$ cat src/rtl/id_stage_reg_pkg.sv
// rtl/id_stage_reg_pkg.sv - shared ARM field widths, constants and ID/EXE register types
package id_stage_reg_pkg;

    localparam int PC_W       = 32;
    localparam int DATA_W     = 32;
    localparam int REG_ADDR_W = 4;
    localparam int EXE_CMD_W  = 4;
    localparam int SHIFT_OP_W = 12;
    localparam int IMM24_W    = 24;
    localparam int STATUS_W   = 4;

    localparam logic [EXE_CMD_W-1:0] EXE_CMD_NOP = 4'b0000;

    typedef enum logic {
        OCC_EMPTY = 1'b0,
        OCC_FULL  = 1'b1
    } occ_state_e;

    typedef struct packed {
        logic [PC_W-1:0]       pc;
        logic [DATA_W-1:0]     val_rn;
        logic [DATA_W-1:0]     val_rm;
        logic                  imm;
        logic [SHIFT_OP_W-1:0] shift_operand;
        logic [IMM24_W-1:0]    signed_imm24;
        logic [REG_ADDR_W-1:0] dest;
        logic [REG_ADDR_W-1:0] src1;
        logic [REG_ADDR_W-1:0] src2;
        logic [STATUS_W-1:0]   status;
    } id_data_t;

    // Controls that change architectural or memory state downstream.
    typedef struct packed {
        logic mem_r_en;
        logic mem_w_en;
        logic wb_en;
        logic b;
        logic s;
    } id_ctrl_t;

    function automatic id_ctrl_t gate_ctrl(input id_ctrl_t c, input logic valid);
        return valid ? c : '0;
    endfunction

endpackage

$ cat src/rtl/id_stage_reg_if.sv
// rtl/id_stage_reg_if.sv - ID/EXE pipeline register bus: decoded fields in, registered fields out
interface id_stage_reg_if;
    import id_stage_reg_pkg::*;

    logic                  freeze;
    logic                  flush;

    logic [PC_W-1:0]       pc_in,              pc_out;
    logic [DATA_W-1:0]     val_rn_in,          val_rn_out;
    logic [DATA_W-1:0]     val_rm_in,          val_rm_out;
    logic                  imm_in,             imm_out;
    logic [SHIFT_OP_W-1:0] shift_operand_in,   shift_operand_out;
    logic [IMM24_W-1:0]    signed_imm24_in,    signed_imm24_out;
    logic [REG_ADDR_W-1:0] dest_in,            dest_out;
    logic [REG_ADDR_W-1:0] src1_in,            src1_out;
    logic [REG_ADDR_W-1:0] src2_in,            src2_out;
    logic [EXE_CMD_W-1:0]  exe_cmd_in,         exe_cmd_out;
    logic                  mem_r_en_in,        mem_r_en_out;
    logic                  mem_w_en_in,        mem_w_en_out;
    logic                  wb_en_in,           wb_en_out;
    logic                  b_in,               b_out;
    logic                  s_in,               s_out;
    logic [STATUS_W-1:0]   status_in,          status_out;
    logic                  valid_in,           valid_out;
    logic                  is_mem;

    modport master (
        output freeze, flush,
        output pc_in, val_rn_in, val_rm_in, imm_in, shift_operand_in, signed_imm24_in,
        output dest_in, src1_in, src2_in, exe_cmd_in, mem_r_en_in, mem_w_en_in,
        output wb_en_in, b_in, s_in, status_in, valid_in,
        input  pc_out, val_rn_out, val_rm_out, imm_out, shift_operand_out, signed_imm24_out,
        input  dest_out, src1_out, src2_out, exe_cmd_out, mem_r_en_out, mem_w_en_out,
        input  wb_en_out, b_out, s_out, status_out, valid_out, is_mem
    );

    modport slave (
        input  freeze, flush,
        input  pc_in, val_rn_in, val_rm_in, imm_in, shift_operand_in, signed_imm24_in,
        input  dest_in, src1_in, src2_in, exe_cmd_in, mem_r_en_in, mem_w_en_in,
        input  wb_en_in, b_in, s_in, status_in, valid_in,
        output pc_out, val_rn_out, val_rm_out, imm_out, shift_operand_out, signed_imm24_out,
        output dest_out, src1_out, src2_out, exe_cmd_out, mem_r_en_out, mem_w_en_out,
        output wb_en_out, b_out, s_out, status_out, valid_out, is_mem
    );

endinterface

$ cat src/rtl/id_stage_reg_pipe_field_reg.sv
// rtl/id_stage_reg_pipe_field_reg.sv - parameterised pipeline field register with rst/clear/hold
module pipe_field_reg #(
    parameter int               WIDTH     = 1,
    parameter logic [WIDTH-1:0] CLEAR_VAL = '0
) (
    input  logic             clk,
    input  logic             rst,
    input  logic             clear_i,
    input  logic             hold_i,
    input  logic [WIDTH-1:0] d_i,
    output logic [WIDTH-1:0] q_o
);

    logic [WIDTH-1:0] field_q;

    // Clear beats hold so a squash always discards frozen contents.
    always_ff @(posedge clk) begin
        if (rst) begin
            field_q <= CLEAR_VAL;
        end else if (clear_i) begin
            field_q <= CLEAR_VAL;
        end else if (!hold_i) begin
            field_q <= d_i;
        end
    end

    assign q_o = field_q;

endmodule

$ cat src/rtl/id_stage_reg.sv
// rtl/id_stage_reg.sv - ID/EXE pipeline register with flush/freeze and EMPTY/FULL occupancy
module id_stage_reg
    import id_stage_reg_pkg::*;
(
    input  logic          clk,
    input  logic          rst,
    id_stage_reg_if.slave bus
);

    id_data_t             data_d, data_q;
    id_ctrl_t             ctrl_d, ctrl_q;
    logic [EXE_CMD_W-1:0] cmd_q;
    occ_state_e           state_q;

    assign data_d = '{
        pc:            bus.pc_in,
        val_rn:        bus.val_rn_in,
        val_rm:        bus.val_rm_in,
        imm:           bus.imm_in,
        shift_operand: bus.shift_operand_in,
        signed_imm24:  bus.signed_imm24_in,
        dest:          bus.dest_in,
        src1:          bus.src1_in,
        src2:          bus.src2_in,
        status:        bus.status_in
    };

    // An invalid slot must never carry live side effects into EXE.
    assign ctrl_d = gate_ctrl('{
        mem_r_en: bus.mem_r_en_in,
        mem_w_en: bus.mem_w_en_in,
        wb_en:    bus.wb_en_in,
        b:        bus.b_in,
        s:        bus.s_in
    }, bus.valid_in);

    pipe_field_reg #(.WIDTH($bits(id_data_t))) u_data_reg (
        .clk     (clk),
        .rst     (rst),
        .clear_i (bus.flush),
        .hold_i  (bus.freeze),
        .d_i     (data_d),
        .q_o     (data_q)
    );

    pipe_field_reg #(.WIDTH($bits(id_ctrl_t))) u_ctrl_reg (
        .clk     (clk),
        .rst     (rst),
        .clear_i (bus.flush),
        .hold_i  (bus.freeze),
        .d_i     (ctrl_d),
        .q_o     (ctrl_q)
    );

    pipe_field_reg #(.WIDTH(EXE_CMD_W), .CLEAR_VAL(EXE_CMD_NOP)) u_cmd_reg (
        .clk     (clk),
        .rst     (rst),
        .clear_i (bus.flush),
        .hold_i  (bus.freeze),
        .d_i     (bus.exe_cmd_in),
        .q_o     (cmd_q)
    );

    always_ff @(posedge clk) begin
        if (rst || bus.flush) begin
            state_q <= OCC_EMPTY;
        end else if (!bus.freeze) begin
            case (state_q)
                OCC_EMPTY: if (bus.valid_in)  state_q <= OCC_FULL;
                OCC_FULL:  if (!bus.valid_in) state_q <= OCC_EMPTY;
                default:                      state_q <= OCC_EMPTY;
            endcase
        end
    end

    assign bus.pc_out            = data_q.pc;
    assign bus.val_rn_out        = data_q.val_rn;
    assign bus.val_rm_out        = data_q.val_rm;
    assign bus.imm_out           = data_q.imm;
    assign bus.shift_operand_out = data_q.shift_operand;
    assign bus.signed_imm24_out  = data_q.signed_imm24;
    assign bus.dest_out          = data_q.dest;
    assign bus.src1_out          = data_q.src1;
    assign bus.src2_out          = data_q.src2;
    assign bus.status_out        = data_q.status;
    assign bus.exe_cmd_out       = cmd_q;
    assign bus.mem_r_en_out      = ctrl_q.mem_r_en;
    assign bus.mem_w_en_out      = ctrl_q.mem_w_en;
    assign bus.wb_en_out         = ctrl_q.wb_en;
    assign bus.b_out             = ctrl_q.b;
    assign bus.s_out             = ctrl_q.s;
    assign bus.valid_out         = (state_q == OCC_FULL);
    assign bus.is_mem            = ctrl_q.mem_r_en | ctrl_q.mem_w_en;

endmodule

$ cat src/flat_wrapper.sv
// flat-port wrapper written by rule: the top's interface ports become plain ports
module id_stage_reg_flat import id_stage_reg_pkg::*;
  (clk, rst, bus_freeze, bus_flush, bus_pc_in, bus_val_rn_in, bus_val_rm_in, bus_imm_in, bus_shift_operand_in, bus_signed_imm24_in, bus_dest_in, bus_src1_in, bus_src2_in, bus_exe_cmd_in, bus_mem_r_en_in, bus_mem_w_en_in, bus_wb_en_in, bus_b_in, bus_s_in, bus_status_in, bus_valid_in, bus_pc_out, bus_val_rn_out, bus_val_rm_out, bus_imm_out, bus_shift_operand_out, bus_signed_imm24_out, bus_dest_out, bus_src1_out, bus_src2_out, bus_exe_cmd_out, bus_mem_r_en_out, bus_mem_w_en_out, bus_wb_en_out, bus_b_out, bus_s_out, bus_status_out, bus_valid_out, bus_is_mem);
  id_stage_reg_if bus_i ();
  input  logic clk;
  input  logic rst;
  input wire logic [$bits(bus_i.freeze)-1:0] bus_freeze;
  input wire logic [$bits(bus_i.flush)-1:0] bus_flush;
  input wire logic [$bits(bus_i.pc_in)-1:0] bus_pc_in;
  input wire logic [$bits(bus_i.val_rn_in)-1:0] bus_val_rn_in;
  input wire logic [$bits(bus_i.val_rm_in)-1:0] bus_val_rm_in;
  input wire logic [$bits(bus_i.imm_in)-1:0] bus_imm_in;
  input wire logic [$bits(bus_i.shift_operand_in)-1:0] bus_shift_operand_in;
  input wire logic [$bits(bus_i.signed_imm24_in)-1:0] bus_signed_imm24_in;
  input wire logic [$bits(bus_i.dest_in)-1:0] bus_dest_in;
  input wire logic [$bits(bus_i.src1_in)-1:0] bus_src1_in;
  input wire logic [$bits(bus_i.src2_in)-1:0] bus_src2_in;
  input wire logic [$bits(bus_i.exe_cmd_in)-1:0] bus_exe_cmd_in;
  input wire logic [$bits(bus_i.mem_r_en_in)-1:0] bus_mem_r_en_in;
  input wire logic [$bits(bus_i.mem_w_en_in)-1:0] bus_mem_w_en_in;
  input wire logic [$bits(bus_i.wb_en_in)-1:0] bus_wb_en_in;
  input wire logic [$bits(bus_i.b_in)-1:0] bus_b_in;
  input wire logic [$bits(bus_i.s_in)-1:0] bus_s_in;
  input wire logic [$bits(bus_i.status_in)-1:0] bus_status_in;
  input wire logic [$bits(bus_i.valid_in)-1:0] bus_valid_in;
  output wire logic [$bits(bus_i.pc_out)-1:0] bus_pc_out;
  output wire logic [$bits(bus_i.val_rn_out)-1:0] bus_val_rn_out;
  output wire logic [$bits(bus_i.val_rm_out)-1:0] bus_val_rm_out;
  output wire logic [$bits(bus_i.imm_out)-1:0] bus_imm_out;
  output wire logic [$bits(bus_i.shift_operand_out)-1:0] bus_shift_operand_out;
  output wire logic [$bits(bus_i.signed_imm24_out)-1:0] bus_signed_imm24_out;
  output wire logic [$bits(bus_i.dest_out)-1:0] bus_dest_out;
  output wire logic [$bits(bus_i.src1_out)-1:0] bus_src1_out;
  output wire logic [$bits(bus_i.src2_out)-1:0] bus_src2_out;
  output wire logic [$bits(bus_i.exe_cmd_out)-1:0] bus_exe_cmd_out;
  output wire logic [$bits(bus_i.mem_r_en_out)-1:0] bus_mem_r_en_out;
  output wire logic [$bits(bus_i.mem_w_en_out)-1:0] bus_mem_w_en_out;
  output wire logic [$bits(bus_i.wb_en_out)-1:0] bus_wb_en_out;
  output wire logic [$bits(bus_i.b_out)-1:0] bus_b_out;
  output wire logic [$bits(bus_i.s_out)-1:0] bus_s_out;
  output wire logic [$bits(bus_i.status_out)-1:0] bus_status_out;
  output wire logic [$bits(bus_i.valid_out)-1:0] bus_valid_out;
  output wire logic [$bits(bus_i.is_mem)-1:0] bus_is_mem;
  assign bus_i.freeze = bus_freeze;
  assign bus_i.flush = bus_flush;
  assign bus_i.pc_in = bus_pc_in;
  assign bus_i.val_rn_in = bus_val_rn_in;
  assign bus_i.val_rm_in = bus_val_rm_in;
  assign bus_i.imm_in = bus_imm_in;
  assign bus_i.shift_operand_in = bus_shift_operand_in;
  assign bus_i.signed_imm24_in = bus_signed_imm24_in;
  assign bus_i.dest_in = bus_dest_in;
  assign bus_i.src1_in = bus_src1_in;
  assign bus_i.src2_in = bus_src2_in;
  assign bus_i.exe_cmd_in = bus_exe_cmd_in;
  assign bus_i.mem_r_en_in = bus_mem_r_en_in;
  assign bus_i.mem_w_en_in = bus_mem_w_en_in;
  assign bus_i.wb_en_in = bus_wb_en_in;
  assign bus_i.b_in = bus_b_in;
  assign bus_i.s_in = bus_s_in;
  assign bus_i.status_in = bus_status_in;
  assign bus_i.valid_in = bus_valid_in;
  assign bus_pc_out = bus_i.pc_out;
  assign bus_val_rn_out = bus_i.val_rn_out;
  assign bus_val_rm_out = bus_i.val_rm_out;
  assign bus_imm_out = bus_i.imm_out;
  assign bus_shift_operand_out = bus_i.shift_operand_out;
  assign bus_signed_imm24_out = bus_i.signed_imm24_out;
  assign bus_dest_out = bus_i.dest_out;
  assign bus_src1_out = bus_i.src1_out;
  assign bus_src2_out = bus_i.src2_out;
  assign bus_exe_cmd_out = bus_i.exe_cmd_out;
  assign bus_mem_r_en_out = bus_i.mem_r_en_out;
  assign bus_mem_w_en_out = bus_i.mem_w_en_out;
  assign bus_wb_en_out = bus_i.wb_en_out;
  assign bus_b_out = bus_i.b_out;
  assign bus_s_out = bus_i.s_out;
  assign bus_status_out = bus_i.status_out;
  assign bus_valid_out = bus_i.valid_out;
  assign bus_is_mem = bus_i.is_mem;
  id_stage_reg u_core (.clk(clk), .rst(rst), .bus(bus_i));
endmodule
$ cat config.mk
export PLATFORM = ihp-sg13g2
export DESIGN_NAME = id_stage_reg_flat
export DESIGN_NICKNAME = d
export VERILOG_FILES = /design/src/rtl/id_stage_reg_pkg.sv /design/src/rtl/id_stage_reg_if.sv /design/src/rtl/id_stage_reg_pipe_field_reg.sv /design/src/rtl/id_stage_reg.sv /design/src/flat_wrapper.sv
export SDC_FILE = /design/constraint.sdc
export NUM_CORES = 1
export LEC_CHECK = 0
export ABC_AREA = 1
export BUFFER_PORTS_ARGS = -buffer_cell sg13g2_buf_2
export CORE_MARGIN = 24
export CORE_UTILIZATION = 53
export CTS_CLUSTER_DIAMETER = 100
export DETAILED_ROUTE_END_ITERATION = 7
export GPL_TIMING_DRIVEN = 0
export PLACE_DENSITY = 0.81
export SKIP_CTS_REPAIR_TIMING = 1
export SYNTH_ARGS = -nofsm -noshare
export SYNTH_HDL_FRONTEND = slang
export SYNTH_HIERARCHICAL = 1
export SYNTH_SLANG_ARGS = --single-unit
$ cat constraint.sdc
create_clock -name clk -period 1 [get_ports clk]
set_clock_uncertainty 0.1 [all_clocks]
set_input_delay 0.1 -clock clk [delete_from_list [all_inputs] [get_ports clk]]
set_output_delay 0.1 -clock clk [all_outputs]
set_load 0.01 [all_outputs]
$ cat ihp-sg13g2_excerpts/config.mk
# Some lines of ihp-sg13g2/config.mk
# The design's config.mk overrides what is set with ?=.
export DONT_USE_CELLS += \
sg13g2_lgcp_1 \
sg13g2_sighold \
sg13g2_slgcp_1 \
sg13g2_dfrbp_2
export IO_PLACER_V ?= Metal2
export IO_PLACER_H ?= Metal3
export CORE_MARGIN ?= 17.5
export PLACE_DENSITY ?= 0.65
export MIN_ROUTING_LAYER    ?= Metal2
export MAX_ROUTING_LAYER    ?= Metal5
$ cat ihp-sg13g2_excerpts/tech.lef
# Some lines of ihp-sg13g2/lef/sg13g2_tech.lef
LAYER Metal2
  TYPE ROUTING ;
  DIRECTION VERTICAL ;
  PITCH 0.48 ;
  WIDTH 0.20 ;
END Metal2
LAYER Metal3
  TYPE ROUTING ;
  DIRECTION HORIZONTAL ;
  PITCH 0.42 ;
  WIDTH 0.20 ;
END Metal3
LAYER Metal4
  TYPE ROUTING ;
  DIRECTION VERTICAL ;
  PITCH 0.48 ;
  WIDTH 0.20 ;
END Metal4
LAYER Metal5
  TYPE ROUTING ;
  DIRECTION HORIZONTAL ;
  PITCH 0.42 ;
  WIDTH 0.20 ;
END Metal5
# Some lines of ihp-sg13g2/lef/sg13g2_stdcell.lef
SITE CoreSite
  CLASS CORE ;
  SIZE 0.48 BY 3.78 ;
END CoreSite
$ cat ihp-sg13g2_excerpts/setRC.tcl
# Some lines of ihp-sg13g2/setRC.tcl
# kohm/um and pF/um, for estimates until the routed wires are extracted.
set_layer_rc -layer Metal2 -resistance 2.53519E-03 -capacitance 1.69121E-04
set_layer_rc -layer Metal3 -resistance 1.54329E-03 -capacitance 1.82832E-04
set_layer_rc -layer Metal4 -resistance 6.31424E-04 -capacitance 1.66454E-04
set_layer_rc -layer Metal5 -resistance 6.84051E-04 -capacitance 8.57431E-05
set_wire_rc -signal -resistance 2.07259E-03 -capacitance 1.73072E-04
set_wire_rc -clock -resistance 2.48603E-03 -capacitance 1.44812E-04
$ cat ihp-sg13g2_excerpts/cells.lib
/* An excerpt, not the whole library; the values are those that the flow read. It holds, for a
   selection of cell families, the type with the most total area after synthesis of run 1. Some
   cells of the worst setup path after synthesis of run 1 are included. Delay tables are given for
   some arcs of that path. The other tables are samples, cut to their first index points. Everything
   else is left out. */
/* ihp-sg13g2/lib/sg13g2_stdcell_typ_1p20V_25C.lib */
library (sg13g2_stdcell_typ_1p20V_25C) {
  delay_model : table_lookup;
  capacitive_load_unit (1,pf);
  leakage_power_unit : "1pW";
  time_unit : "1ns";
  voltage_unit : "1V";
  nom_temperature : 25;
  nom_voltage : 1.2;
  operating_conditions (sg13g2_stdcell_typ_1p20V_25C) {
    process : 1;
    temperature : 25;
    voltage : 1.2;
  }
  lu_table_template (TIMING_DELAY_7x7ds1) {
    variable_1 : input_net_transition;
    variable_2 : total_output_net_capacitance;
  }
  power_lut_template (passive_POWER_7x1ds1) {
    variable_1 : input_transition_time;
  }
  cell (sg13g2_buf_8) {
    area : 23.5872;
    pin (X) {
      direction : "output";
      function : "A";
      timing () {
        related_pin : "A";
        timing_sense : positive_unate;
        timing_type : combinational;
        cell_rise (TIMING_DELAY_7x7ds1) {
          index_1 ("0.0186, 0.0966, 0.174, 0.3294, 0.6408, 1.263, 2.5074");
          index_2 ("0.001, 0.1872, 0.312, 0.5184, 0.864, 1.44, 2.4");
          values ( \
            "0.0558704, 0.128711, 0.172578, 0.244419, 0.365035, 0.565099, 0.898737", \
            "0.0936785, 0.167695, 0.211413, 0.283443, 0.403843, 0.604508, 0.938082", \
            "0.118276, 0.194256, 0.23788, 0.309986, 0.430223, 0.630608, 0.964049", \
            "0.153844, 0.234287, 0.277558, 0.348997, 0.468887, 0.668695, 1.00243", \
            "0.202884, 0.292883, 0.335451, 0.406911, 0.526009, 0.725633, 1.05896", \
            "0.269509, 0.377137, 0.419155, 0.489546, 0.608051, 0.806617, 1.13888", \
            "0.359444, 0.487487, 0.536873, 0.606497, 0.725066, 0.923544, 1.25452" \
          );
        }
      }
    }
    pin (A) {
      direction : "input";
      capacitance : 0.00856578;
      rise_capacitance : 0.00870885;
      fall_capacitance : 0.00842272;
    }
  }
  cell (sg13g2_dfrbpq_1) {
    area : 48.9888;
    cell_leakage_power : 510.516;
    pin (Q) {
      direction : "output";
      function : "IQ";
    }
    pin (CLK) {
      direction : "input";
      capacitance : 0.00276968;
      rise_capacitance : 0.00296935;
      fall_capacitance : 0.00253673;
      internal_power () {
        rise_power (passive_POWER_7x1ds1) {
          index_1 ("0.0186, 0.0966");
          values ( \
            "0.0110468, 0.0106605" \
          );
        }
      }
    }
    pin (D) {
      direction : "input";
      capacitance : 0.00141962;
      rise_capacitance : 0.00140953;
      fall_capacitance : 0.00142972;
    }
    pin (RESET_B) {
      direction : "input";
      capacitance : 0.00508666;
      rise_capacitance : 0.00509659;
      fall_capacitance : 0.00507838;
    }
    ff (IQ,IQN) {
      clear : "RESET_B'";
      clocked_on : "CLK";
      next_state : "D";
    }
  }
  cell (sg13g2_inv_1) {
    area : 5.4432;
    cell_leakage_power : 63.0032;
    pin (Y) {
      direction : "output";
      function : "!(A)";
    }
    pin (A) {
      direction : "input";
      capacitance : 0.00286745;
      rise_capacitance : 0.0029192;
      fall_capacitance : 0.00281571;
    }
  }
  cell (sg13g2_nand2_1) {
    area : 7.2576;
    cell_leakage_power : 81.2456;
    pin (Y) {
      direction : "output";
      function : "!(A*B)";
    }
    pin (A) {
      direction : "input";
      capacitance : 0.00288593;
      rise_capacitance : 0.00292764;
      fall_capacitance : 0.00284422;
    }
    pin (B) {
      direction : "input";
      capacitance : 0.00297812;
      rise_capacitance : 0.00309603;
      fall_capacitance : 0.0028602;
    }
  }
  cell (sg13g2_nand2_2) {
    area : 10.8864;
    pin (Y) {
      direction : "output";
      function : "!(A*B)";
      timing () {
        related_pin : "B";
        timing_sense : negative_unate;
        timing_type : combinational;
        cell_fall (TIMING_DELAY_7x7ds1) {
          index_1 ("0.0186, 0.0966, 0.174, 0.3294, 0.6408, 1.263, 2.5074");
          index_2 ("0.001, 0.0468, 0.078, 0.1296, 0.216, 0.36, 0.6");
          values ( \
            "0.0335398, 0.133185, 0.199677, 0.309473, 0.493418, 0.799786, 1.31017", \
            "0.0573555, 0.170153, 0.237361, 0.347459, 0.53152, 0.838136, 1.34871", \
            "0.0707263, 0.201703, 0.271956, 0.383336, 0.567648, 0.874229, 1.38559", \
            "0.0874377, 0.253501, 0.332187, 0.450887, 0.638709, 0.946017, 1.45676", \
            "0.109149, 0.33448, 0.431088, 0.567201, 0.771483, 1.08904, 1.60204", \
            "0.141235, 0.454795, 0.580609, 0.752435, 0.993675, 1.34648, 1.8855", \
            "0.190172, 0.620193, 0.797667, 1.02807, 1.33693, 1.76615, 2.37824" \
          );
        }
      }
    }
    pin (A) {
      direction : "input";
      capacitance : 0.00559162;
      rise_capacitance : 0.00568422;
      fall_capacitance : 0.00549903;
    }
    pin (B) {
      direction : "input";
      capacitance : 0.00571313;
      rise_capacitance : 0.00595231;
      fall_capacitance : 0.00547395;
    }
  }
  cell (sg13g2_nor2_2) {
    area : 10.8864;
    pin (Y) {
      direction : "output";
      function : "!(A+B)";
      timing () {
        related_pin : "A";
        timing_sense : negative_unate;
        timing_type : combinational;
        cell_rise (TIMING_DELAY_7x7ds1) {
          index_1 ("0.0186, 0.0966, 0.174, 0.3294, 0.6408, 1.263, 2.5074");
          index_2 ("0.001, 0.0234, 0.039, 0.0648, 0.108, 0.18, 0.3");
          values ( \
            "0.0393946, 0.106203, 0.15156, 0.226241, 0.351065, 0.55913, 0.905332", \
            "0.0627281, 0.136898, 0.183051, 0.258155, 0.383367, 0.591488, 0.938075", \
            "0.0745904, 0.16073, 0.209575, 0.286174, 0.411712, 0.620061, 0.966714", \
            "0.0886413, 0.198483, 0.254663, 0.338018, 0.468399, 0.678387, 1.02547", \
            "0.103554, 0.253653, 0.325128, 0.424193, 0.570256, 0.792368, 1.14477", \
            "0.12346, 0.326083, 0.422011, 0.551189, 0.728166, 0.984079, 1.36435", \
            "0.151259, 0.4223, 0.551574, 0.725507, 0.961217, 1.27751, 1.72753" \
          );
        }
      }
    }
    pin (A) {
      direction : "input";
      capacitance : 0.00580332;
      rise_capacitance : 0.0057576;
      fall_capacitance : 0.00584904;
    }
    pin (B) {
      direction : "input";
      capacitance : 0.00560432;
      rise_capacitance : 0.00575112;
      fall_capacitance : 0.00545751;
    }
  }
}
* Word level (Yosys, flattened, before mapping) *
Cells that the tools add are included.

cells by class
  mux-type cells = 2
  bitwise logic cells = 1
  reductions and logical operators = 2

operators by type and width
  kind                count
  5-bit two-way mux   1
  2-bit OR reduction  1
  1-bit logical OR    1
  1-bit two-way mux   1
  1-bit bitwise OR    1

storage, ports and cells
  register bits = 159
  input port bits = 163
  output and inout bits = 160

* Logic depth before layout (Yosys ltp) *
Gate-level depths: netlist of run 1.

  word-level depth = 1
  gate-level depth with buffers = 6

* Cells and area by module *
The synthesis of run 1 kept the hierarchy.

by module, submodules not included
  module                              instances  cells each  area an instance (µm²)  seq. area each (µm²)
  pipe_field_reg (u_core.u_data_reg)  1          1096        15678.2                 7299.3
  pipe_field_reg (u_core.u_ctrl_reg)  1          38          479.0                   244.9
  pipe_field_reg (u_core.u_cmd_reg)   1          31          388.3                   196.0
  id_stage_reg                        1          21          196.0                   49.0

* Worst setup path before layout of run 1 *
Ideal clock, no wire load.

  path kind = input to register
  from = input port rst
  to = register u_core.u_data_reg.field_q[100], in the netlist u_core/u_data_reg/q_o[100]
  arrival = 509 ps
  data required time = 782 ps
  slack = 273 ps
  stages = 6
  path buffers = 3
  cells stage by stage = nor2_2 buf_8 buf_16 buf_16 nand2_2 nor2b_2

between the ends
  word-level cells in the longest chain between the ends = 1

ends and longest elaborated chain
  element                       line                               text
  start: declaration            flat_wrapper.sv:6                  input logic rst;
  2-bit OR reduction (no line)  n/a
  end signal: assignment        id_stage_reg_pipe_field_reg.sv:23  field_q <= d_i;
  end: declaration              id_stage_reg_pipe_field_reg.sv:14  logic [WIDTH-1:0] field_q;

No other way between the ends.
A chain may end at the register's enable or synchronous reset.

* Use of the excerpt's cells after synthesis of run 1 *
instances and area
  cell                          count  total area (µm²)
  dfrbpq_1                      159    7789.2
  nand2_1                       371    2692.6
  inv_1                         323    1758.2
  nand2_2                       111    1208.4
  buf_8                         29     684.0
  nor2_2                        4      43.5
  types not in the excerpt (9)  189    2565.6
  all cells                     1186   16741.5

* Cell delays on the worst setup path before layout of run 1 *
Ideal clock, no wire load.

start of the path
  path kind = input to register
  input arrival = 0.1000 ns

arcs
  cell     pins  transitions  input transition (ns)  output load (pF)  arc delay (ns)  output arrival (ns)
  nor2_2   A->Y  fall->rise   0.0000                 0.0087            0.0562          0.1562
  buf_8    A->X  rise->rise   0.0516                 0.0376            0.0863          0.2425
  buf_16   A->X  rise->rise   0.0334                 0.1734            0.0974          0.3399
  buf_16   A->X  rise->rise   0.0569                 0.0595            0.0861          0.4260
  nand2_2  B->Y  rise->fall   0.0303                 0.0055            0.0471          0.4731
  nor2b_2  A->Y  fall->rise   0.0326                 0.0014            0.0357          0.5088

at the end point
  arrival = 0.5088 ns
  data required time = 0.7821 ns
  slack = 0.2733 ns

==> summary.txt, run 1 <==
Timing
  – Worst-Margin Slew: 0.273 ns
  – Max_slew headroom: 0.891
  – Final worst setup slack: -0.0740 ns
  – Final Cycle Share: 1.07
  – Final min period: 1.07 ns
  – Pins over their fanout limit: 1
  – Final Setup Violations: 6
  – Max Slew Vio Count: 0
  – Final Hold Vio Count: 0
  – Max Freq: 931 MHz

Die
  – Die ar.: 51000 um2
  – Starting Density: 0.542
  – Core area: 30900 um2
  – Site row count: 46
  – Die width: 226 um
  – Num ports: 323
  – N_taps: 0
  – Die Y: 226 um

Clocking
  – CTS Sinks: 159
  – Root Driver: buf_8
  – Clock transition at path regs: 0.03 ns
  – CTS buffer count: 49
  – H-Tree Level Count: 5
  – CTS tree: done
  – Clock Tree Buf Depth: 3
  – Latest clock arrival within the worst-skew pair: 0.37 ns

Synth
  – Synth top area cells: dfrbpq_1 47%, nand2_1 16%, inv_1 11%
  – Top-count cell post-synth: nand2_1
  – Yosys top cell by area: dfrbpq_1
  – Seq/Total Area, Yosys: 0.465
  – Yosys cell types: 15
  – Mapped Area: 16700 um2
  – Synth Instances: 1186
  – Share of Yosys cell area claimed by the top area cell type: 0.465
  – Top_reg_cell synth: dfrbpq_1
  – Synthesis Warnings: 7
  – Yosys reg bits: 159
  – Syn Area/Cell: 14.1 um2
  – Synth cell count leaders: 371 x nand2_1, 323 x inv_1, 159 x dfrbpq_1

Global routing
  – Initial antenna violation count: 0
  – Total congestion overflow: 0
  – First-pass GRT wire length: 56.5 mm
  – GRT Overall Usage: 0.0989
  – Largest net degree at the start of global routing: 17
  – Vias in the first global route: 7733

Final layout
  – Layout cell share with drive strength beyond 1: 0.352
  – FILL cells: 1058
  – Area Growth Syn to Fin: 52.8%
  – Final nets: 2101
  – Antenna Cells: 0
  – Design Area, Final: 25600 um2

Worst setup path
  – CP required: 1.14 ns
  – Arrival time worst endpoint: 1.22 ns
  – Worst Path Max Fanout: 1
  – CP endpoint kind: flip-flop
  – Crit start category: input port
  – R2R cell count: 5
  – Crit Path Category: in -> reg

Run status
  – Violated checks: fanout limit, setup timing
  – Status: finished with violations

Pwr
  – PwrDens: 718 nW/um2
  – Final Total Pwr: 18.4 mW
  – Maximum VDD drop: 17.6 mV
  – Leak pwr: 614 nW

Detailed routing
  – Vias per cell: 4.83
  – DR WL/cell: 25.3 um
  – Aggregate routed wire length: 49.0 mm
  – Post-route ant nets: 0
  – Initial DRC count: 602
  – Vias: 9356
  – 1st-pass router iterations: 5
  – # DRC: 0

Placed design
  – Placement Cell Area: 21200 um2
  – Port Buffers: 322
  – DP HPWL: 31.3 mm
  – Gp weighted congestion: 0.599

Hold path
  – Hold Path Class: in -> reg
  – Hold Path Depth: 5

Job
  – # Max-Cap Violations: 0
-- cells in the final DEF (no fill, tap or decap) --
cell	count
buf_1	20
buf_16	28
buf_2	355
buf_4	6
buf_8	62
dfrbpq_1	158
dfrbpq_2	1
dlygate4sd3_1	174
inv_1	324
inv_2	3
inv_8	1
nand2_1	371
nand2_2	111
nor2_2	4
nor2b_1	48
nor2b_2	111
or2_1	1
tiehi	159
-- power by group --
part | switching [mW] | internal [mW]
Combinational | 1.03 | 1.32
Clock | 2.24 | 4.75
Sequential | 0.0877 | 8.92
-- layout make-up --
cell class                      count  area [um2]  share of cell area
Sequential cell                   159        7790               0.305
Clock buffer                       49        1500              0.0588
Tie cell                          159        1150              0.0451
Inverter                          327        1800              0.0703
Clock inverter                      1        5.44            0.000213
Timing Repair Buffer              546        6200               0.242
Buffer                             50        1330              0.0519
Multi-Input combinational cell    646        5800               0.227
-- final timing paths --
kind                         startpoint                         end  slack, ns
max                            bus_s_in    u_core/u_ctrl_reg/q_o[0]      -0.07
min                          bus_freeze     u_core/u_cmd_reg/q_o[0]       0.01
max reg2reg  u_core/u_data_reg/q_o[148]  u_core/u_data_reg/q_o[148]       0.03
min reg2reg   u_core/u_data_reg/q_o[35]   u_core/u_data_reg/q_o[35]       0.24
-- through the flow --
stage	TNS (ns)	cells	util	hold slack (ns)	setup slack [ns]
after floorplan	0	1341	-	0.115	0.273
after global placement	0	1663	0.673	0.224	0.0119
after detailed placement	-74.54	1713	0.685	0.226	-0.825
after CTS	-32.30	1763	0.734	-0.175	-0.456
after global routing	-0.508	1937	0.828	-0.00540	-0.0883
final	-0.257	1937	0.828	0.0144	-0.0740
-- registers in the layout (all words and copies together) (netlist names) --
name,count
u_core/bus.valid_out,1
u_core/u_cmd_reg/q_o,4
u_core/u_ctrl_reg/q_o,5
u_core/u_data_reg/q_o,149
-- per-layer routing --
layer   vias to the layer above  global-route usage  wire length, um
Metal1                     4717                   -                -
Metal2                     4262               0.254            27500
Metal3                      375               0.153            18700
Metal4                        2                   0             2800
Metal5                        -                   0                3
-- cell families (layout without fill, tap and decap cells) --
kind of cell | after synthesis | count (layout) | synth area share
and+or+nand+nor | 646 | 646 | 0.346
buffers and inverters | 377 | 973 | 0.187
DFF | 159 | 159 | 0.465
other | 4 | 159 | 0.00173
-- critical path, cell delays in order --
cell           delay [ns]
dlygate4sd3_1        0.35
buf_2                0.07
nand2_1              0.06
inv_1                0.06
dlygate4sd3_1        0.40
inv_1                0.04
nand2_1              0.04
nor2b_1              0.10
(Power assumes the default switching activity.)
==> run 2: changes to the inputs <==
--- a/config.mk
+++ b/config.mk
@@ -13,6 +13,7 @@
 export DETAILED_ROUTE_END_ITERATION = 7
 export GPL_TIMING_DRIVEN = 0
 export PLACE_DENSITY = 0.81
+export REMOVE_ABC_BUFFERS = 1
 export SKIP_CTS_REPAIR_TIMING = 1
 export SYNTH_ARGS = -nofsm -noshare
 export SYNTH_HDL_FRONTEND = slang
==> summary.txt, run 2 (synthesis results as in run 1) <==
Detailed routing
  – # DRC: 0
  – Vias per cell: 4.94
  – DR WL/cell: 25.7 um
  – 1st-pass router iterations: 5
  – Vias: 9418
  – Aggregate routed wire length: 48.9 mm
  – Post-route ant nets: 0
  – Initial DRC count: 692

Final layout
  – Max reg flops: 149
  – Final non-filler cell total: 1907
  – Final core occ: 0.787
  – Most frequent cells in the layout: 371 x nand2_1, 344 x buf_2, 324 x inv_1, 163 x dlygate4sd3_1, 159 x tiehi
  – Final nets: 2071
  – Area Growth Syn to Fin: 45.1%
  – Antenna Cells: 0
  – Commonest non-fill, non-tap cell in the layout: nand2_1
  – Design Area, Final: 24300 um2
  – Layout cell share with drive strength beyond 1: 0.330

Pwr
  – Maximum VDD drop: 16.5 mV
  – NetSw: 3.33 mW
  – Combinational power share: 0.116
  – Int Pwr: 14.8 mW
  – Sw Share: 0.184
  – Leak pwr: 649 nW
  – PwrDens: 746 nW/um2
  – Final Total Pwr: 18.1 mW
  – Register share of total power: 0.498
  – Clock share of power: 0.386

Clocking
  – H-Tree Level Count: 5
  – Clock Tree Buf Depth: 3
  – Clock transition at path regs: 0.03 ns
  – CTS buffer count: 49
  – CTS Sinks: 159
  – Latest clock arrival within the worst-skew pair: 0.37 ns
  – Root Driver: buf_8
  – CTS tree: done

Worst setup path
  – Arrival time worst endpoint: 1.22 ns
  – Most used cell along the critical path: dlygate4sd3_1
  – R2R setup slack: 0.27 ns
  – CP required: 1.14 ns
  – Crit Path Category: in -> reg
  – Cell family with most CP delay: buffers and inverters
  – Crit start category: input port
  – Max incr delay on CP: 0.44 ns
  – Worst-path cell chain: buf_2 > dlygate4sd3_1 > nor2_2 > dlygate4sd3_1 > nand2_1 > nor2b_2
  – Worst path bufs/invs: 3
  – Worst Path Max Fanout: 3
  – Worst path slowest cell: dlygate4sd3_1
  – CP endpoint kind: flip-flop

Global routing
  – Total congestion overflow: 0
  – Vias in the first global route: 7549
  – First-pass GRT wire length: 55.7 mm
  – Initial antenna violation count: 0
  – Largest net degree at the start of global routing: 17
  – GRT Overall Usage: 0.0975

Run status
  – Violated checks: fanout limit, setup timing
  – Status: finished with violations

Hold path
  – Hold Path Class: in -> reg

Timing
  – Final Cycle Share: 1.08
  – Max_slew headroom: 0.884
  – Max Freq: 927 MHz
  – Final Setup Violations: 3
  – Hold Worst Slack: 0.0349 ns
  – Final worst setup slack: -0.0783 ns
  – Final min period: 1.08 ns
  – Max Slew Vio Count: 0
  – Final Hold Vio Count: 0
  – Pins over their fanout limit: 1
  – Worst-Margin Slew: 0.291 ns
  – Fin Setup TNS: -0.146 ns

Placed design
  – Place WS: -0.744 ns
  – Placement Cell Area: 20100 um2
  – DP HPWL: 30.9 mm
  – Gp weighted congestion: 0.598
  – Port Buffers: 322
  – Placed insts: 1695

Die
  – Starting Density: 0.542
  – Die width: 226 um
  – Die ar.: 51000 um2
  – Core area: 30900 um2
  – Site row count: 46
  – N_taps: 0
  – Die Y: 226 um
  – Num ports: 323

Job
  – # Max-Cap Violations: 0
## run 2: cell count changes in the layout (fill, tap and decap cells not counted)
cell	change
buf_8	-29
dfrbpq_1	-1
buf_16	-12
buf_4	-2
buf_1	+35
dlygate4sd3_1	-11
dfrbpq_2	+1
buf_2	-11
## run 2: worst paths after layout
check                                               start                         to  depth (start not counted)
worst max register to register  u_core/u_data_reg/q_o[14]  u_core/u_data_reg/q_o[14]                          4
worst min-delay path                           bus_freeze   u_core/u_data_reg/q_o[9]                          5
worst min register to register  u_core/u_data_reg/q_o[11]  u_core/u_data_reg/q_o[11]                          4
worst max-delay path                            bus_flush       u_core/bus.valid_out                          6
## run 2: final cells by class
class	instances	area, um2
clock buffers	49	1500
clock inverters	1	5.44
fillers	1167	6590
inverters	327	1800
multi-input cells	646	5800
flip-flops and latches	159	7790
tie cells	159	1150
repair buffers	566	6240
## run 2: worst reg2reg max path, delay by kind of cell (launching register included)
family	cells	stage delay, ns
simple gates	3	0.25
flops	1	0.19
buf+inv	1	0.05
## run 2: per-layer routing
metal / up-vias / GRT usage / routed length, um
Metal1: 4650 / - / -
Metal4: 2 / 0.00308 / 3610
Metal3: 498 / 0.154 / 19400
Metal2: 4268 / 0.243 / 25900
Metal5: - / 0 / 7
## run 2: power groups by stage
stage	Clock (mW)	Combinational (mW)	Sequential, mW
6_report	6.99	2.11	9.01
3_3_place_gp	0	1.66	9.06
4_1_cts	6.94	1.58	9.00
2_1_floorplan	0	0.893	9.11
3_5_place_dp	0	1.57	9.07
5_1_grt	7.32	2.28	9.03
==> run 3: changes to the inputs <==
--- a/config.mk
+++ b/config.mk
@@ -5,14 +5,13 @@
 export SDC_FILE = /design/constraint.sdc
 export NUM_CORES = 1
 export LEC_CHECK = 0
-export ABC_AREA = 1
 export BUFFER_PORTS_ARGS = -buffer_cell sg13g2_buf_2
 export CORE_MARGIN = 24
-export CORE_UTILIZATION = 53
+export CORE_UTILIZATION = 50
 export CTS_CLUSTER_DIAMETER = 100
 export DETAILED_ROUTE_END_ITERATION = 7
 export GPL_TIMING_DRIVEN = 0
-export PLACE_DENSITY = 0.81
+export PLACE_DENSITY = 0.8
 export REMOVE_ABC_BUFFERS = 1
 export SKIP_CTS_REPAIR_TIMING = 1
 export SYNTH_ARGS = -nofsm -noshare
==> summary.txt, run 3 <==
Timing
  – Final Hold Vio Count: 0
  – Max Freq: 948 MHz
  – Worst-Margin Slew: 0.258 ns
  – Final Cycle Share: 1.06
  – Pins over their fanout limit: 1
  – Max_slew headroom: 0.897
  – Final worst setup slack: -0.0553 ns
  – Final Setup Violations: 3
  – Final min period: 1.06 ns
  – Max Slew Vio Count: 0
  – Fin Setup TNS: -0.112 ns
  – Hold Worst Slack: 0.0590 ns

Synth
  – Yosys top cell by area: dfrbpq_1
  – Share of Yosys cell area claimed by the top area cell type: 0.570
  – Yosys reg bits: 159
  – Synth top area cells: dfrbpq_1 57%, a21oi_2 12%, nand2b_1 10%
  – Syn Area/Cell: 19.6 um2
  – Top_reg_cell synth: dfrbpq_1
  – Mapped Area: 13700 um2
  – Top-count cell post-synth: dfrbpq_1
  – Synth cell count leaders: 159 x dfrbpq_1, 158 x nand2_1, 158 x nand2b_1
  – Seq/Total Area, Yosys: 0.570
  – Synth Instances: 699
  – Yosys cell types: 14
  – Synthesis Warnings: 7

Detailed routing
  – DR WL/cell: 30.5 um
  – Vias per cell: 5.43
  – 1st-pass router iterations: 5
  – Aggregate routed wire length: 43.4 mm
  – Initial DRC count: 642
  – Post-route ant nets: 0
  – Vias: 7721
  – # DRC: 0

Placed design
  – DP HPWL: 27.6 mm
  – Port Buffers: 322
  – Place WS: -0.406 ns
  – Placement Cell Area: 17200 um2
  – Gp weighted congestion: 0.612

Hold path
  – Hold Path Class: in -> reg

Die
  – N_taps: 0
  – Die Y: 213 um
  – Num ports: 323
  – Core area: 26800 um2
  – Die width: 213 um
  – Site row count: 43
  – Starting Density: 0.509
  – Die ar.: 45500 um2

Run status
  – Status: finished with violations
  – Violated checks: fanout limit, setup timing

Final layout
  – Area Growth Syn to Fin: 56.4%
  – Most frequent cells in the layout: 326 x buf_2, 165 x dlygate4sd3_1, 159 x dfrbpq_1, 159 x tiehi
  – Final nets: 1585
  – Antenna Cells: 0
  – Commonest non-fill, non-tap cell in the layout: buf_2
  – Max reg flops: 149
  – Design Area, Final: 21400 um2
  – Layout cell share with drive strength beyond 1: 0.341

Global routing
  – First-pass GRT wire length: 48.3 mm
  – Largest net degree at the start of global routing: 17
  – Total congestion overflow: 0
  – Initial antenna violation count: 0
  – Vias in the first global route: 6521
  – GRT Overall Usage: 0.0957

Clocking
  – Latest clock arrival within the worst-skew pair: 0.37 ns
  – CTS Sinks: 159
  – CTS tree: done
  – Clock transition at path regs: 0.03 ns
  – H-Tree Level Count: 5
  – CTS buffer count: 49
  – Clock Tree Buf Depth: 3
  – Root Driver: buf_8

Worst setup path
  – Crit start category: input port
  – Worst Path Max Fanout: 1
  – CP endpoint kind: flip-flop
  – CP required: 1.12 ns
  – Crit Path Category: in -> reg
  – Arrival time worst endpoint: 1.18 ns

Pwr
  – Maximum VDD drop: 38.6 mV
  – Final Total Pwr: 17.4 mW
  – PwrDens: 812 nW/um2
  – Leak pwr: 569 nW

Job
  – # Max-Cap Violations: 0
==> run 3: cell types whose count changed after synthesis, sizes merged <==
| cell | previous run | this run |
|---|---|---|
| inv | 327 | 0 |
| and2 | 0 | 6 |
| mux2 | 0 | 1 |
| a21oi | 0 | 158 |
| or2 | 1 | 4 |
| nand2b | 0 | 158 |
| nor2 | 4 | 1 |
| nand2 | 482 | 158 |
| nor2b | 159 | 0 |
==> run 3: worst paths after layout <==
kind,cells past startpoint,startpoint,slack (ns),to
worst min register to register,2,u_core/u_data_reg/q_o[21],0.20,u_core/u_data_reg/q_o[21]
worst max-delay path,6,bus_wb_en_in,-0.06,u_core/u_ctrl_reg/q_o[2]
worst min-delay path,4,bus_freeze,0.06,u_core/u_data_reg/q_o[74]
worst max register to register,2,u_core/u_data_reg/q_o[24],0.33,u_core/u_data_reg/q_o[24]
==> run 3: cell type report <==
class                           instances  area, um2
Sequential cell                       159       7790
Timing Repair Buffer                  567       6200
Fill cell                             916       5450
Multi-Input combinational cell        486       4730
Clock buffer                           49       1500
Tie cell                              159       1150
Clock inverter                          1       5.44
==> run 3: worst max-delay path: stages <==
cell           delay, ns
dlygate4sd3_1       0.35
buf_2               0.08
and2_1              0.08
dlygate4sd3_1       0.37
nand2b_1            0.07
a21oi_1             0.12
==> run 3: cell families after synthesis <==
kind of cell	synth area share
mux	0.00133
buf+inv	0.0822
other cells	0.00212
simple gates	0.196
flops	0.570
compound gates	0.149
==> run 3: per-layer routing <==
metal / up-vias / track usage / wire [um]
Metal5: - / 0 / 71
Metal2: 3669 / 0.229 / 22700
Metal4: 14 / 0.000782 / 2400
Metal1: 3673 / - / -
Metal3: 365 / 0.161 / 18200
==> run 3: power by group <==
part           switching (mW)  internal [mW]
logic                   0.707          0.827
registers              0.0685           8.84
clock network            2.18           4.74
==> run 3: through the flow <==
| step | utilization | cells |
|---|---|---|
| after floorplan | - | 804 |
| after global placement | 0.618 | 1126 |
| after detailed placement | 0.640 | 1207 |
| after CTS | 0.696 | 1257 |
| after global routing | 0.797 | 1421 |
| final | 0.797 | 1421 |
